`src/rtl/call_pkg.sv`:
```
// Shared types for the attendant-station call responder.
package call_pkg;

  localparam int STATE_W = 2;

  typedef enum logic [STATE_W-1:0] {
    IDLE  = 2'd0,
    ALERT = 2'd1,
    SERVE = 2'd2,
    CLEAR = 2'd3
  } state_t;

endpackage

```
`src/rtl/rr_pick.sv`:
```
// Combinational round-robin selector: returns the first set request bit
// found scanning last+1, last+2, ... with wrap, so the room served last
// has the lowest priority.
module rr_pick #(
  parameter  int N_ROOMS = 4,
  localparam int IDX_W   = $clog2(N_ROOMS)
) (
  input  logic [N_ROOMS-1:0] req,
  input  logic [IDX_W-1:0]   last,
  output logic [IDX_W-1:0]   grant_idx,
  output logic               any
);

  // Scan farthest offset first so the nearest set request overwrites it.
  always_comb begin
    grant_idx = '0;
    any       = 1'b0;
    for (int k = N_ROOMS; k >= 1; k--) begin
      if (req[(int'(last) + k) % N_ROOMS]) begin
        grant_idx = IDX_W'((int'(last) + k) % N_ROOMS);
        any       = 1'b1;
      end
    end
  end

endmodule

```
`src/rtl/call_responder.sv`:
```
// Attendant-station end of the room call-light interface.
// Picks one pending room call by round-robin, sounds the buzzer, then walks
// the attendant through ack and done before pulsing cancel to the room.
// Optional feature: define CALL_RESP_ESCALATE_EN to enable the unacknowledged
// alert timer driving escalate; otherwise escalate is tied low.
//
// state | meaning
// IDLE  | no call latched; scanning lights
// ALERT | buzzer on, waiting for ack (or call withdrawal)
// SERVE | attendant at the room, waiting for done
// CLEAR | one-cycle cancel pulse to the served room
module call_responder
  import call_pkg::*;
#(
  parameter  int N_ROOMS = 4,
  parameter  int TIMEOUT = 16,
  localparam int IDX_W   = $clog2(N_ROOMS)
) (
  input  logic               clk,
  input  logic               rst_n,
  input  logic [N_ROOMS-1:0] light,
  input  logic               ack,
  input  logic               done,
  output logic [N_ROOMS-1:0] cancel,
  output logic               buzzer,
  output logic               busy,
  output logic [IDX_W-1:0]   room,
  output logic               escalate
);

  state_t           state;
  state_t           state_nxt;
  logic [IDX_W-1:0] last;
  logic [IDX_W-1:0] grant_idx;
  logic             any;

  rr_pick #(.N_ROOMS(N_ROOMS)) u_rr_pick (
    .req       (light),
    .last      (last),
    .grant_idx (grant_idx),
    .any       (any)
  );

  // State register.
  always_ff @(posedge clk) begin
    if (!rst_n) state <= IDLE;
    else        state <= state_nxt;
  end

  // Next-state logic; withdrawal in ALERT outranks ack.
  always_comb begin
    state_nxt = state;
    unique case (state)
      IDLE:  if (any) state_nxt = ALERT;
      ALERT: begin
        if (!light[room]) state_nxt = IDLE;
        else if (ack)     state_nxt = SERVE;
      end
      SERVE: if (done) state_nxt = CLEAR;
      CLEAR: state_nxt = IDLE;
      default: state_nxt = IDLE;
    endcase
  end

  // Latch the granted room on leaving IDLE; move the pointer only on completion.
  always_ff @(posedge clk) begin
    if (!rst_n) begin
      room <= '0;
      last <= IDX_W'(N_ROOMS - 1);
    end else begin
      if (state == IDLE && any) room <= grant_idx;
      if (state == CLEAR)       last <= room;
    end
  end

  // Moore output decode.
  always_comb begin
    cancel = '0;
    if (state == CLEAR) cancel[room] = 1'b1;
    buzzer = (state == ALERT);
    busy   = (state != IDLE);
  end

`ifdef CALL_RESP_ESCALATE_EN
  localparam int CNT_W = $clog2(TIMEOUT + 1);

  logic [CNT_W-1:0] alert_cnt;

  // Count full ALERT cycles, restarting on each entry and saturating at TIMEOUT.
  always_ff @(posedge clk) begin
    if (!rst_n) begin
      alert_cnt <= '0;
    end else if (state != ALERT) begin
      alert_cnt <= '0;
    end else if (alert_cnt != CNT_W'(TIMEOUT)) begin
      alert_cnt <= alert_cnt + 1'b1;
    end
  end

  // Escalate only while still alerting, so it drops as soon as ALERT is left.
  always_comb begin
    escalate = (state == ALERT) && (alert_cnt == CNT_W'(TIMEOUT));
  end
`else
  assign escalate = 1'b0;
`endif

endmodule

```
`config.mk`:
```
export PLATFORM = ihp-sg13g2
export DESIGN_NAME = call_responder
export DESIGN_NICKNAME = d
export VERILOG_FILES = /design/src/rtl/call_pkg.sv /design/src/rtl/rr_pick.sv /design/src/rtl/call_responder.sv
export SDC_FILE = /design/constraint.sdc
export NUM_CORES = 1
export LEC_CHECK = 0
export ABC_CLOCK_PERIOD_IN_PS = 1350
export BUFFER_PORTS_ARGS = -buffer_cell sg13g2_buf_2
export CORE_AREA = 20 20 83 86
export CTS_CLUSTER_SIZE = 4
export DETAILED_ROUTE_END_ITERATION = 12
export DIE_AREA = 0 0 103 106
export SYNTH_ARGS = -nofsm -noshare
export SYNTH_HDL_FRONTEND = slang
export SYNTH_HIERARCHICAL = 1
export SYNTH_SLANG_ARGS = --single-unit
export TNS_END_PERCENT = 5
```
`constraint.sdc`:
```
create_clock -name clk -period 1.35 [get_ports clk]
set_input_delay 0.0675 -clock clk [delete_from_list [all_inputs] [get_ports clk]]
set_output_delay 0.0675 -clock clk [all_outputs]
set_load 0.01 [all_outputs]
```
==> results of run 1 <==
-- placed cells by master, fill, tap and decap left out, drive strengths merged --
| cell | instances |
|---|---|
| nand3 | 7 |
| a21oi | 6 |
| nand3b | 3 |
| tielo | 1 |
| o21ai | 5 |
| nor3 | 2 |
| nor2 | 5 |
| tiehi | 6 |
| buf | 20 |
| or4 | 1 |
| nand2b | 1 |
| inv | 6 |
| nand2 | 4 |
| mux2 | 4 |
| nor2b | 4 |
| a22oi | 2 |
| dfrbpq | 6 |
-- critical path, cell delays in order (launching register included) --
cell,delay [ps]
dfrbpq_1,180
buf_1,160
nand2_1,150
nor3_1,140
buf_2,120
-- power groups by stage --
stage | combinational (mW) | clock [mW] | sequential [mW]
final | 0.0757 | 0.0860 | 0.253
after global routing | 0.0843 | 0.0949 | 0.254
after CTS | 0.0762 | 0.0893 | 0.253
after detailed placement | 0.0759 | 0 | 0.256
after global placement | 0.0744 | 0 | 0.256
after floorplan | 0.0453 | 0 | 0.258
-- per-layer routing --
| layer | track usage, % | part of all wire (%) | vias to the layer above |
|---|---|---|---|
| Metal1 | - | - | 248 |
| Metal5 | 0 | 0 | - |
| Metal4 | 0 | 1.9 | 0 |
| Metal2 | 4.78 | 47 | 199 |
| Metal3 | 3.98 | 51 | 12 |
-- state kept, by name, summed over array words and instances, names as in the netlist --
register / count
state: 2
last: 2
room: 2
-- layout make-up --
cell class	instances	area, um^2
flip-flops and latches	6	294
clock buffers	3	27.2
multi-input cells	44	443
tie cells	7	50.8
fillers	267	2770
repair buffers	17	151
inverters	6	34.5
-- worst min path at each step --
stage / from / endpoint / slack, ps / cells past startpoint
final: rst_n / last[0] / 110 / 2
after global routing: rst_n / last[1] / 120 / 2
after CTS: rst_n / last[1] / 110 / 2
after detailed placement: rst_n / last[1] / 270 / 2
after global placement: ack / state[1] / 260 / 3
after floorplan: rst_n / last[0] / 150 / 1
-- kinds of logic after synthesis --
kind of cell	count (synthesis)
other cells	2
simple gates	27
flops	6
mux	4
compound gates	13
buf+inv	8
-- stage by stage --
stage               setup slack (ps)  util, %
floorplan                        608        -
global placement                 535     25.8
detailed placement               543     25.8
CTS                              380     26.5
global route                     324     26.5
finish                           380     26.5
==> metrics.csv, run 1 <==
metric,value,unit
status,finished clean,
fraction of synthesized cell area taken by the top area cell type,36.0,%
first-pass GRT wire length,2510,um
sum of negative setup slack,0,ps
vias post-DR,459,
proportion of synthesized chip area in sequential cells,36.0,%
First-pass DRT Iterations,4,
leakage power summed over all cells,176,nW
clock transition at the registers of the reported paths,40,ps
main flop type after synthesis,dfrbpq_1,
Metal2 wire length,789,um
total length of routed Metal3 wires,852,um
number of I/O port buffers,15,
Worst setup startpoint,state[1],
top cells by area in the synthesized netlist,"dfrbpq_1 36%, mux2_1 8.9%, nand3_1 7.8%, a21oi_1 6.7%, o21ai_1 5.6%",
CP arrival,900,ps
Resize count post-CTS,0,
x dimension of the die,103,um
"area fraction in and, or, nand and nor cells after synthesis",30.4,%
sequential share of power,61.0,%
"Clk Latency, worst-skew pair",150,ps
cell-internal power,0.325,mW
residual overflow from global routing,0,
area added between synthesis and finish,22.4,%
vias in the first global route,440,
tightest hold margin,112,ps
total I/O pin count,17,
core box area,0.00377,mm^2
final-report max-slew violation count,0,
Critical Path Fanout Max,8,
"Hold-fix buffers, CTS",0,
WL final,1670,um
number of placement rows,16,
number of nets in the layout,93,
# setup viols final,0,
number of max-fanout violations in the final report,0,
CTS Root Cell,buf_2,
initial core utilization,21.6,%
placed instance area,973,um^2
post-route insts no fill,83,
# Max-Cap Violations,0,
worst slew margin relative to its limit,93.4,%
post-synth cell types,20,
DRC violation count after routing,0,
final critical-path required period,970,ps
Compound-Gate Fraction of Synth Area,14.9,%
cell with the most instances after synthesis,nand3_1,
unrepaired setup endpoints after global routing,no,
net switching power,0.0898,mW
clock tree from TritonCTS,built,
count of nets left with antenna violations after detail routing,0,
maximum count of clock buffers along a single path,2,
post-placement cell count,80,
post-synthesis area per instance,13.6,um^2
number of hold violations in the final report,0,
htree depth,1,
count of state elements after synthesis,6,
Vias/cell,5.53,
final estimated routing congestion in global placement,0.532,
Switching Fraction,21.7,%
Synth top cells by count,"7 x nand3_1, 6 x a21oi_1, 6 x dfrbpq_1",
cell type with the highest aggregate area in the netlist,dfrbpq_1,
synthesized netlist cell count,60,
final routed wire length divided by cell count,20.2,um
setup slack on the worst flop-to-flop path,520,ps
relative contribution of the clock network to total power,20.7,%
detailed placement HPWL,1420,um
DRC marker count from the first detailed-route iteration,20,
number of warnings printed during yosys synthesis,4,
FF-to-FF path depth,3,
pin count of the biggest net entering global routing,9,
number of tap cells inserted,0,
clock skew after layout,3.89,ps
ratio of cells with drive above 1 in the final layout,24.1,%
CTS Sinks,6,
Antenna Diode Count,0,
Post CTS Setup Buffer Count,0,
peak clock frequency supported by timing,1.03,GHz
portion of the clock cycle consumed by the worst path in the final layout,71.9,%
end of the worst register-to-register path,state[1],
total clock buffers created by CTS,3,
Die Ht,106,um
dominant combinational cell family by area after synthesis,simple AND/OR/NAND/NOR gates,
antenna violations before repair,0,
overall die area,0.0109,mm^2
startpoint kind of the worst setup timing path,flip-flop,
Combinational Power Share,18.2,%
power per cell area,415,mW/mm^2
end point of the critical path,cancel[0],
XOR/XNOR share of the synthesized area,0,%
type of the most critical hold path,in -> reg,
synthesized area,816,um^2
Worst Setup End Kind,output pin,
data required time of the critical path,1280,ps
largest voltage drop on the vdd net,2.17,mV
multiplexer share of the synthesized area,8.89,%
Metal4 WL,32,um
area of all placed cells without fillers,1000,um^2
startpoint of the lowest-slack register-to-register path,room[1],
overall routing resource usage,2.17,%
critical path class,reg -> out,
total power,0.415,mW
slew at the pin with the worst max-slew slack,165,ps
No activity file was read; power rests on OpenSTA's default activity.
==> run 2: changes to the inputs <==
--- a/config.mk
+++ b/config.mk
@@ -5,7 +5,7 @@
 export SDC_FILE = /design/constraint.sdc
 export NUM_CORES = 1
 export LEC_CHECK = 0
-export ABC_CLOCK_PERIOD_IN_PS = 1350
+export ABC_CLOCK_PERIOD_IN_PS = 1000
 export BUFFER_PORTS_ARGS = -buffer_cell sg13g2_buf_2
 export CORE_AREA = 20 20 83 86
 export CTS_CLUSTER_SIZE = 4
==> constraint.sdc (replaced) <==
create_clock -name clk -period 1 [get_ports clk]
set_input_delay 0.05 -clock clk [delete_from_list [all_inputs] [get_ports clk]]
set_output_delay 0.05 -clock clk [all_outputs]
set_load 0.01 [all_outputs]
==> run 2 against run 1 <==
Compared with the run above:
- clock-buffer cell count stayed put
- first-iteration DRC count is 40% higher
- global-route usage is 0.20 points higher
- critical path type is now reg -> reg
==> metrics.csv, run 2 (synthesis results as in run 1) <==
metric,value,unit,change
status,finished clean,,unchanged
final-report max-slew violation count,0,,unchanged
portion of the clock cycle consumed by the worst path in the final layout,81.3,%,
CTS Root Cell,buf_2,,unchanged
area added between synthesis and finish,22.4,%,unchanged
"Clk Latency, worst-skew pair",150,ps,about the same
vias post-DR,461,,was 459
overall die area,0.0109,mm^2,unchanged
power per cell area,560,mW/mm^2,was 415 mW/mm^2
slew at the pin with the worst max-slew slack,164,ps,was 165 ps
# setup viols final,0,,unchanged
clock tree from TritonCTS,built,,unchanged
Worst Setup End Kind,flip-flop,,was output pin
pin count of the biggest net entering global routing,9,,unchanged
DRC marker count from the first detailed-route iteration,28,,was 20
unrepaired setup endpoints after global routing,no,,unchanged
"Hold-fix buffers, CTS",0,,unchanged
critical path class,reg -> reg,,was reg -> out
FF-to-FF path depth,3,,unchanged
final critical-path required period,813,ps,
number of hold violations in the final report,0,,unchanged
residual overflow from global routing,0,,unchanged
# Max-Cap Violations,0,,unchanged
DRC violation count after routing,0,,unchanged
CTS Sinks,6,,unchanged
number of max-fanout violations in the final report,0,,unchanged
number of tap cells inserted,0,,unchanged
count of nets left with antenna violations after detail routing,0,,unchanged
worst slew margin relative to its limit,93.5,%,was 93.4%
vias in the first global route,461,,was 440
most common library cell in the layout ignoring fill and taps,buf_2,,unchanged
core box area,0.00377,mm^2,unchanged
Die Ht,106,um,unchanged
post-placement cell count,80,,unchanged
number of cells traversed by the worst hold path,2,,unchanged
number of placement rows,16,,unchanged
startpoint of the lowest-slack register-to-register path,room[1],,unchanged
dpl ws,196,ps,was 543 ps
Resize count post-CTS,0,,unchanged
type of the most critical hold path,in -> reg,,unchanged
ratio of cells with drive above 1 in the final layout,24.1,%,unchanged
most frequent cells in the layout,"18 x buf_2, 7 x nand3_1, 6 x a21oi_1, 6 x dfrbpq_1, 6 x tiehi",,unchanged
clock transition at the registers of the reported paths,40,ps,about the same
maximum count of clock buffers along a single path,2,,unchanged
final routed wire length divided by cell count,21.9,um,was 20.2 um
leakage power summed over all cells,174,nW,was 176 nW
largest voltage drop on the vdd net,6.70,mV,was 2.17 mV
detailed placement HPWL,1530,um,was 1420 um
setup slack on the worst flop-to-flop path,190,ps,was 520 ps
First-pass DRT Iterations,4,,unchanged
number of I/O port buffers,15,,unchanged
final estimated routing congestion in global placement,0.534,,was 0.532
first-pass GRT wire length,2740,um,was 2510 um
peak clock frequency supported by timing,1.23,GHz,
placed instance area,973,um^2,unchanged
Critical Path Fanout Max,8,,unchanged
CP arrival,840,ps,was 900 ps
number of nets in the layout,93,,unchanged
total clock buffers created by CTS,3,,unchanged
Antenna Diode Count,0,,unchanged
registers with the highest flip-flop counts,"last x2, room x2, state x2",,unchanged
WL final,1820,um,was 1670 um
post-route insts no fill,83,,unchanged
startpoint kind of the worst setup timing path,flip-flop,,unchanged
antenna violations before repair,0,,unchanged
Vias/cell,5.55,,was 5.53
htree depth,1,,unchanged
initial core utilization,21.6,%,unchanged
area of all placed cells without fillers,1000,um^2,unchanged
startpoint of the lowest-slack hold path,rst_n,,unchanged
Post CTS Setup Buffer Count,0,,unchanged
sum of negative setup slack,0,ps,unchanged
overall routing resource usage,2.37,%,was 2.17%
clock skew after layout,2.83,ps,was 3.89 ps
data required time of the critical path,1020,ps,was 1280 ps
end of the worst register-to-register path,state[1],,unchanged
total I/O pin count,17,,unchanged
Min-Delay Endpoint,last[0],,unchanged
x dimension of the die,103,um,unchanged
"crit path setup slack, layout",187,ps,was 380 ps
[run 2: cell counts in the layout (fill, tap and decap cells not counted)]
No cell type changed its count.
[run 2: cell type report]
type	count	area (um^2)
Timing Repair Buffer	17	151
Inverter	6	34.5
Sequential cell	6	294
Fill cell	271	2770
Tie cell	7	50.8
Clock buffer	3	27.2
Multi-Input combinational cell	44	443
[run 2: metal layers]
metal | routed length, um | vias to the layer above | global-route usage (%) | share of wire [%]
Metal5 | 0 | - | 0 | 0
Metal4 | 11 | 0 | 0 | 0.61
Metal3 | 928 | 2 | 4.18 | 51
Metal2 | 878 | 210 | 5.47 | 48
Metal1 | - | 249 | - | -
[run 2: worst max-delay path, stage by stage, from the launching register on]
cell      delay [ps]
dfrbpq_1         280
mux2_1           200
a22oi_1          120
o21ai_1           90
[run 2: per-stage QoR]
| step | hold WS, ps | utilization (%) | total power, mW |
|---|---|---|---|
| after floorplan | 131 | - | 0.410 |
| after global placement | 241 | 25.8 | 0.447 |
| after detailed placement | 252 | 25.8 | 0.449 |
| after CTS | 98.5 | 26.5 | 0.565 |
| after global routing | 98.4 | 26.5 | 0.590 |
| final | 102 | 26.5 | 0.560 |
[run 2: worst max-delay path by stage]
stage,slack [ps],start,depth (start not counted),end
floorplan,260,room[1],3,state[0]
global placement,210,room[1],3,state[0]
detailed placement,200,room[1],3,state[1]
CTS,180,room[1],3,state[1]
global route,120,state[1],3,cancel[2]
finish,190,room[1],3,state[1]
[run 2: where the power goes]
group          internal [mW]  switching, mW
clock                 0.0589         0.0561
combinational         0.0476         0.0503
sequential             0.332         0.0149
==> run 3: changes to the inputs <==
--- a/config.mk
+++ b/config.mk
@@ -5,7 +5,8 @@
 export SDC_FILE = /design/constraint.sdc
 export NUM_CORES = 1
 export LEC_CHECK = 0
-export ABC_CLOCK_PERIOD_IN_PS = 1000
+export ABC_AREA = 1
+export ABC_CLOCK_PERIOD_IN_PS = 800
 export BUFFER_PORTS_ARGS = -buffer_cell sg13g2_buf_2
 export CORE_AREA = 20 20 83 86
 export CTS_CLUSTER_SIZE = 4
==> constraint.sdc (replaced) <==
create_clock -name clk -period 0.8 [get_ports clk]
set_input_delay 0.04 -clock clk [delete_from_list [all_inputs] [get_ports clk]]
set_output_delay 0.04 -clock clk [all_outputs]
set_load 0.01 [all_outputs]
==> run 3 against run 2 <==
Compared with the run above:
- the run now ends with negative setup slack unresolved
- clock power is 38% higher
- cell count is 66% higher
- core utilization is 13 points higher
- die area stayed put
- largest cell class unchanged
- largest power group unchanged
==> metrics.csv, run 3 <==
metric,value,unit,change
DRC marker count from the first detailed-route iteration,44,,was 28
number of placement rows,16,,unchanged
total I/O pin count,17,,unchanged
type of the most critical hold path,in -> reg,,unchanged
overall die area,0.0109,mm^2,unchanged
number of nets in the layout,147,,was 93
number of tap cells inserted,0,,unchanged
total clock buffers created by CTS,3,,unchanged
"Slowest-stage cell, CP",dfrbpq_2,,was dfrbpq_1
sum of negative setup slack,-799,ps,was 0 ps
First-pass DRT Iterations,4,,unchanged
total length of routed Metal3 wires,819,um,was 928 um
most common library cell in the layout ignoring fill and taps,nand2_2,,was buf_2
ratio of cells with drive above 1 in the final layout,50.0,%,was 24.1%
area of combinational cells with multiple inputs,728,um^2,was 443 um^2
WL final,2340,um,was 1820 um
CP Buf/Inv Count,1,,was 0
Worst path top cell family by delay,simple AND/OR/NAND/NOR gates,,was flip-flops
"Hold-fix buffers, CTS",0,,unchanged
registers with the highest flip-flop counts,"last x2, room x2, state x2",,unchanged
clock tree from TritonCTS,built,,unchanged
area of all placed cells without fillers,0.00150,mm^2,was 1000 um^2
core box area,0.00377,mm^2,unchanged
Most common cell on crit path,nand2_2,,
first-pass GRT wire length,4020,um,was 2740 um
placed instance area,0.00140,mm^2,was 973 um^2
Worst Setup End Kind,flip-flop,,unchanged
most frequent cells in the layout,"23 x nand2_2, 19 x buf_2, 16 x buf_1",,"was 18 x buf_2, 7 x nand3_1, 6 x a21oi_1, 6 x dfrbpq_1, 6 x tiehi"
crit-path cells,buf_1 > xor2_1 > nor2_2 > nor2_2 > nand2_2 > nand2_2 > nand2_2 > nand2_1 > o21ai_1 > a21oi_1,,was mux2_1 > a22oi_1 > o21ai_1
pin count of the biggest net entering global routing,9,,unchanged
peak clock frequency supported by timing,0.986,GHz,was 1.23 GHz
leakage power summed over all cells,148,nW,was 174 nW
Seq. cell area,301,um^2,was 294 um^2
overall routing resource usage,3.22,%,was 2.37%
Worst setup startpoint,last[0],,was room[1]
final critical-path required period,1010,ps,was 813 ps
Antenna Diode Count,0,,unchanged
highest routed metal layer,Metal4,,unchanged
CTS Sinks,6,,unchanged
antenna violations before repair,0,,unchanged
Metal2 wire length,1500,um,was 878 um
clock transition at the registers of the reported paths,40,ps,about the same
worst slew margin relative to its limit,94.6,%,was 93.5%
residual overflow from global routing,0,,unchanged
final estimated routing congestion in global placement,0.487,,was 0.534
"crit path setup slack, layout",-214,ps,was 187 ps
critical path class,reg -> reg,,unchanged
DRC violation count after routing,0,,unchanged
detailed placement HPWL,2030,um,was 1530 um
largest voltage drop on the vdd net,1.90,mV,was 6.70 mV
Switching Fraction,33.0,%,was 21.7%
main flop type after synthesis,dfrbpq_1,,unchanged
unrepaired setup endpoints after global routing,yes,,was no
critical path's largest stage delay,270,ps,was 280 ps
sequential share of power,47.3,%,was 61.9%
number of warnings printed during yosys synthesis,4,,unchanged
synthesized netlist cell count,99,,was 60
vias in the first global route,675,,was 461
data required time of the critical path,820,ps,was 1020 ps
area added between synthesis and finish,28.6,%,was 22.4%
startpoint kind of the worst setup timing path,flip-flop,,unchanged
final routed wire length divided by cell count,16.9,um,was 21.9 um
relative contribution of the clock network to total power,14.9,%,was 20.6%
vias post-DR,644,,was 461
post-synth cell types,21,,was 20
number of I/O port buffers,15,,unchanged
Critical Path Fanout Max,8,,unchanged
cell type with the highest aggregate area in the netlist,dfrbpq_1,,unchanged
post-synthesis area per instance,11.8,um^2,was 13.6 um^2
status,"complete, but fails checks",,was finished clean
post-placement cell count,132,,was 80
Die Ht,106,um,unchanged
startpoint of the lowest-slack hold path,rst_n,,unchanged
slew at the pin with the worst max-slew slack,136,ps,was 164 ps
count of state elements after synthesis,6,,unchanged
cell-internal power,0.716,mW,was 0.439 mW
CTS Root Cell,buf_2,,unchanged
x dimension of the die,103,um,unchanged
Combinational Power Share,37.8,%,was 17.5%
net switching power,0.353,mW,was 0.121 mW
startpoint of the lowest-slack register-to-register path,last[0],,was room[1]
# Max-Cap Violations,0,,unchanged
Metal4 WL,18,um,was 11 um
maximum count of clock buffers along a single path,2,,unchanged
count of fill cells added during filler insertion,258,,was 271
power per cell area,712,mW/mm^2,was 560 mW/mm^2
clock skew after layout,0.571,ps,was 2.83 ps
proportion of synthesized chip area in sequential cells,25.2,%,was 36.0%
number of max-fanout violations in the final report,0,,unchanged
number of hold violations in the final report,0,,unchanged
Util after Layout,39.8,%,was 26.5%
initial core utilization,30.9,%,was 21.6%
htree depth,1,,unchanged
CP arrival,1040,ps,was 840 ps
Vias/cell,4.67,,was 5.55
"Clk Latency, worst-skew pair",140,ps,was 150 ps
count of nets left with antenna violations after detail routing,0,,unchanged
portion of the clock cycle consumed by the worst path in the final layout,127,%,was 81.3%
Synth top cells by count,"19 x nand2_2, 16 x nand2_1, 13 x inv_1",,"was 7 x nand3_1, 6 x a21oi_1, 6 x dfrbpq_1"
cell with the most instances after synthesis,nand2_2,,was nand3_1
final-report max-slew violation count,0,,unchanged
fraction of synthesized cell area taken by the top area cell type,25.2,%,was 36.0%
# setup viols final,4,,was 0
synthesized area,0.00117,mm^2,was 816 um^2
post-route insts no fill,138,,was 83
violated checks,negative setup slack,,
top cells by area in the synthesized netlist,"dfrbpq_1 25%, nand2_2 18%, nand2_1 10%, nor2_2 7.5%, inv_1 6.1%",,"was dfrbpq_1 36%, mux2_1 8.9%, nand3_1 7.8%, a21oi_1 6.7%, o21ai_1 5.6%"
[run 3: worst paths after layout]
kind / end / slack (ps) / cells past startpoint
worst max-delay path: room[0] / -210 / 10
worst min-delay path: state[1] / 90 / 3
worst max register to register: room[0] / -210 / 10
worst min register to register: room[0] / 350 / 2
[run 3: timing repair]
action,4_1_cts,5_1_grt
cloned,0,0
endpoints found under the setup margin,7,8
hold endpoints to repair,0,0
pin swaps,3,4
setup buffers,2,0
gates resized for setup,7,7
[run 3: through the flow]
step | hold slack, ps | total power, mW | worst slack (ps)
after floorplan | 122 | 0.772 | -123
after global placement | 239 | 0.873 | -192
after global routing | 84.1 | 1.14 | -300
final | 90.3 | 1.07 | -214
after CTS | 87.6 | 1.06 | -218
after detailed placement | 240 | 0.885 | -233
[run 3: cell type report]
type / instances / area share, %
Clock buffer: 4 / 2.30
Multi-Input combinational cell: 73 / 48.5
Sequential cell: 6 / 20.1
Tie cell: 7 / 3.39
Inverter: 16 / 7.26
Timing Repair Buffer: 32 / 18.5
[run 3: cells by family (layout without fill, tap and decap cells)]
| logic type | after synthesis | after routing | share of synthesized area, % |
|---|---|---|---|
| other cells | 2 | 7 | 1.24 |
| xor+xnor | 2 | 2 | 2.49 |
| simple gates | 61 | 61 | 48.5 |
| compound gates | 10 | 10 | 9.18 |
| flops | 6 | 6 | 25.2 |
| buf+inv | 18 | 52 | 13.4 |
[run 3: worst min-delay path, delay by kind of cell]
kind | cells | cell delay (ps)
AO/OA/AOI/OAI | 1 | 30
AND/OR/NAND/NOR | 1 | 50
buffers and inverters | 1 | 90
[run 3: power by group through the flow]
stage / logic (mW) / registers [mW] / clock network, mW
2_1_floorplan: 0.276 / 0.496 / 0
3_3_place_gp: 0.372 / 0.500 / 0
3_5_place_dp: 0.384 / 0.501 / 0
4_1_cts: 0.398 / 0.502 / 0.162
5_1_grt: 0.448 / 0.511 / 0.177
6_report: 0.404 / 0.505 / 0.159
[run 3: layer usage]
layer   up-vias  GRT usage [%]
Metal1      371              -
Metal2      265           9.70
Metal3        8           4.05
Metal4        0              0
Metal5        -              0
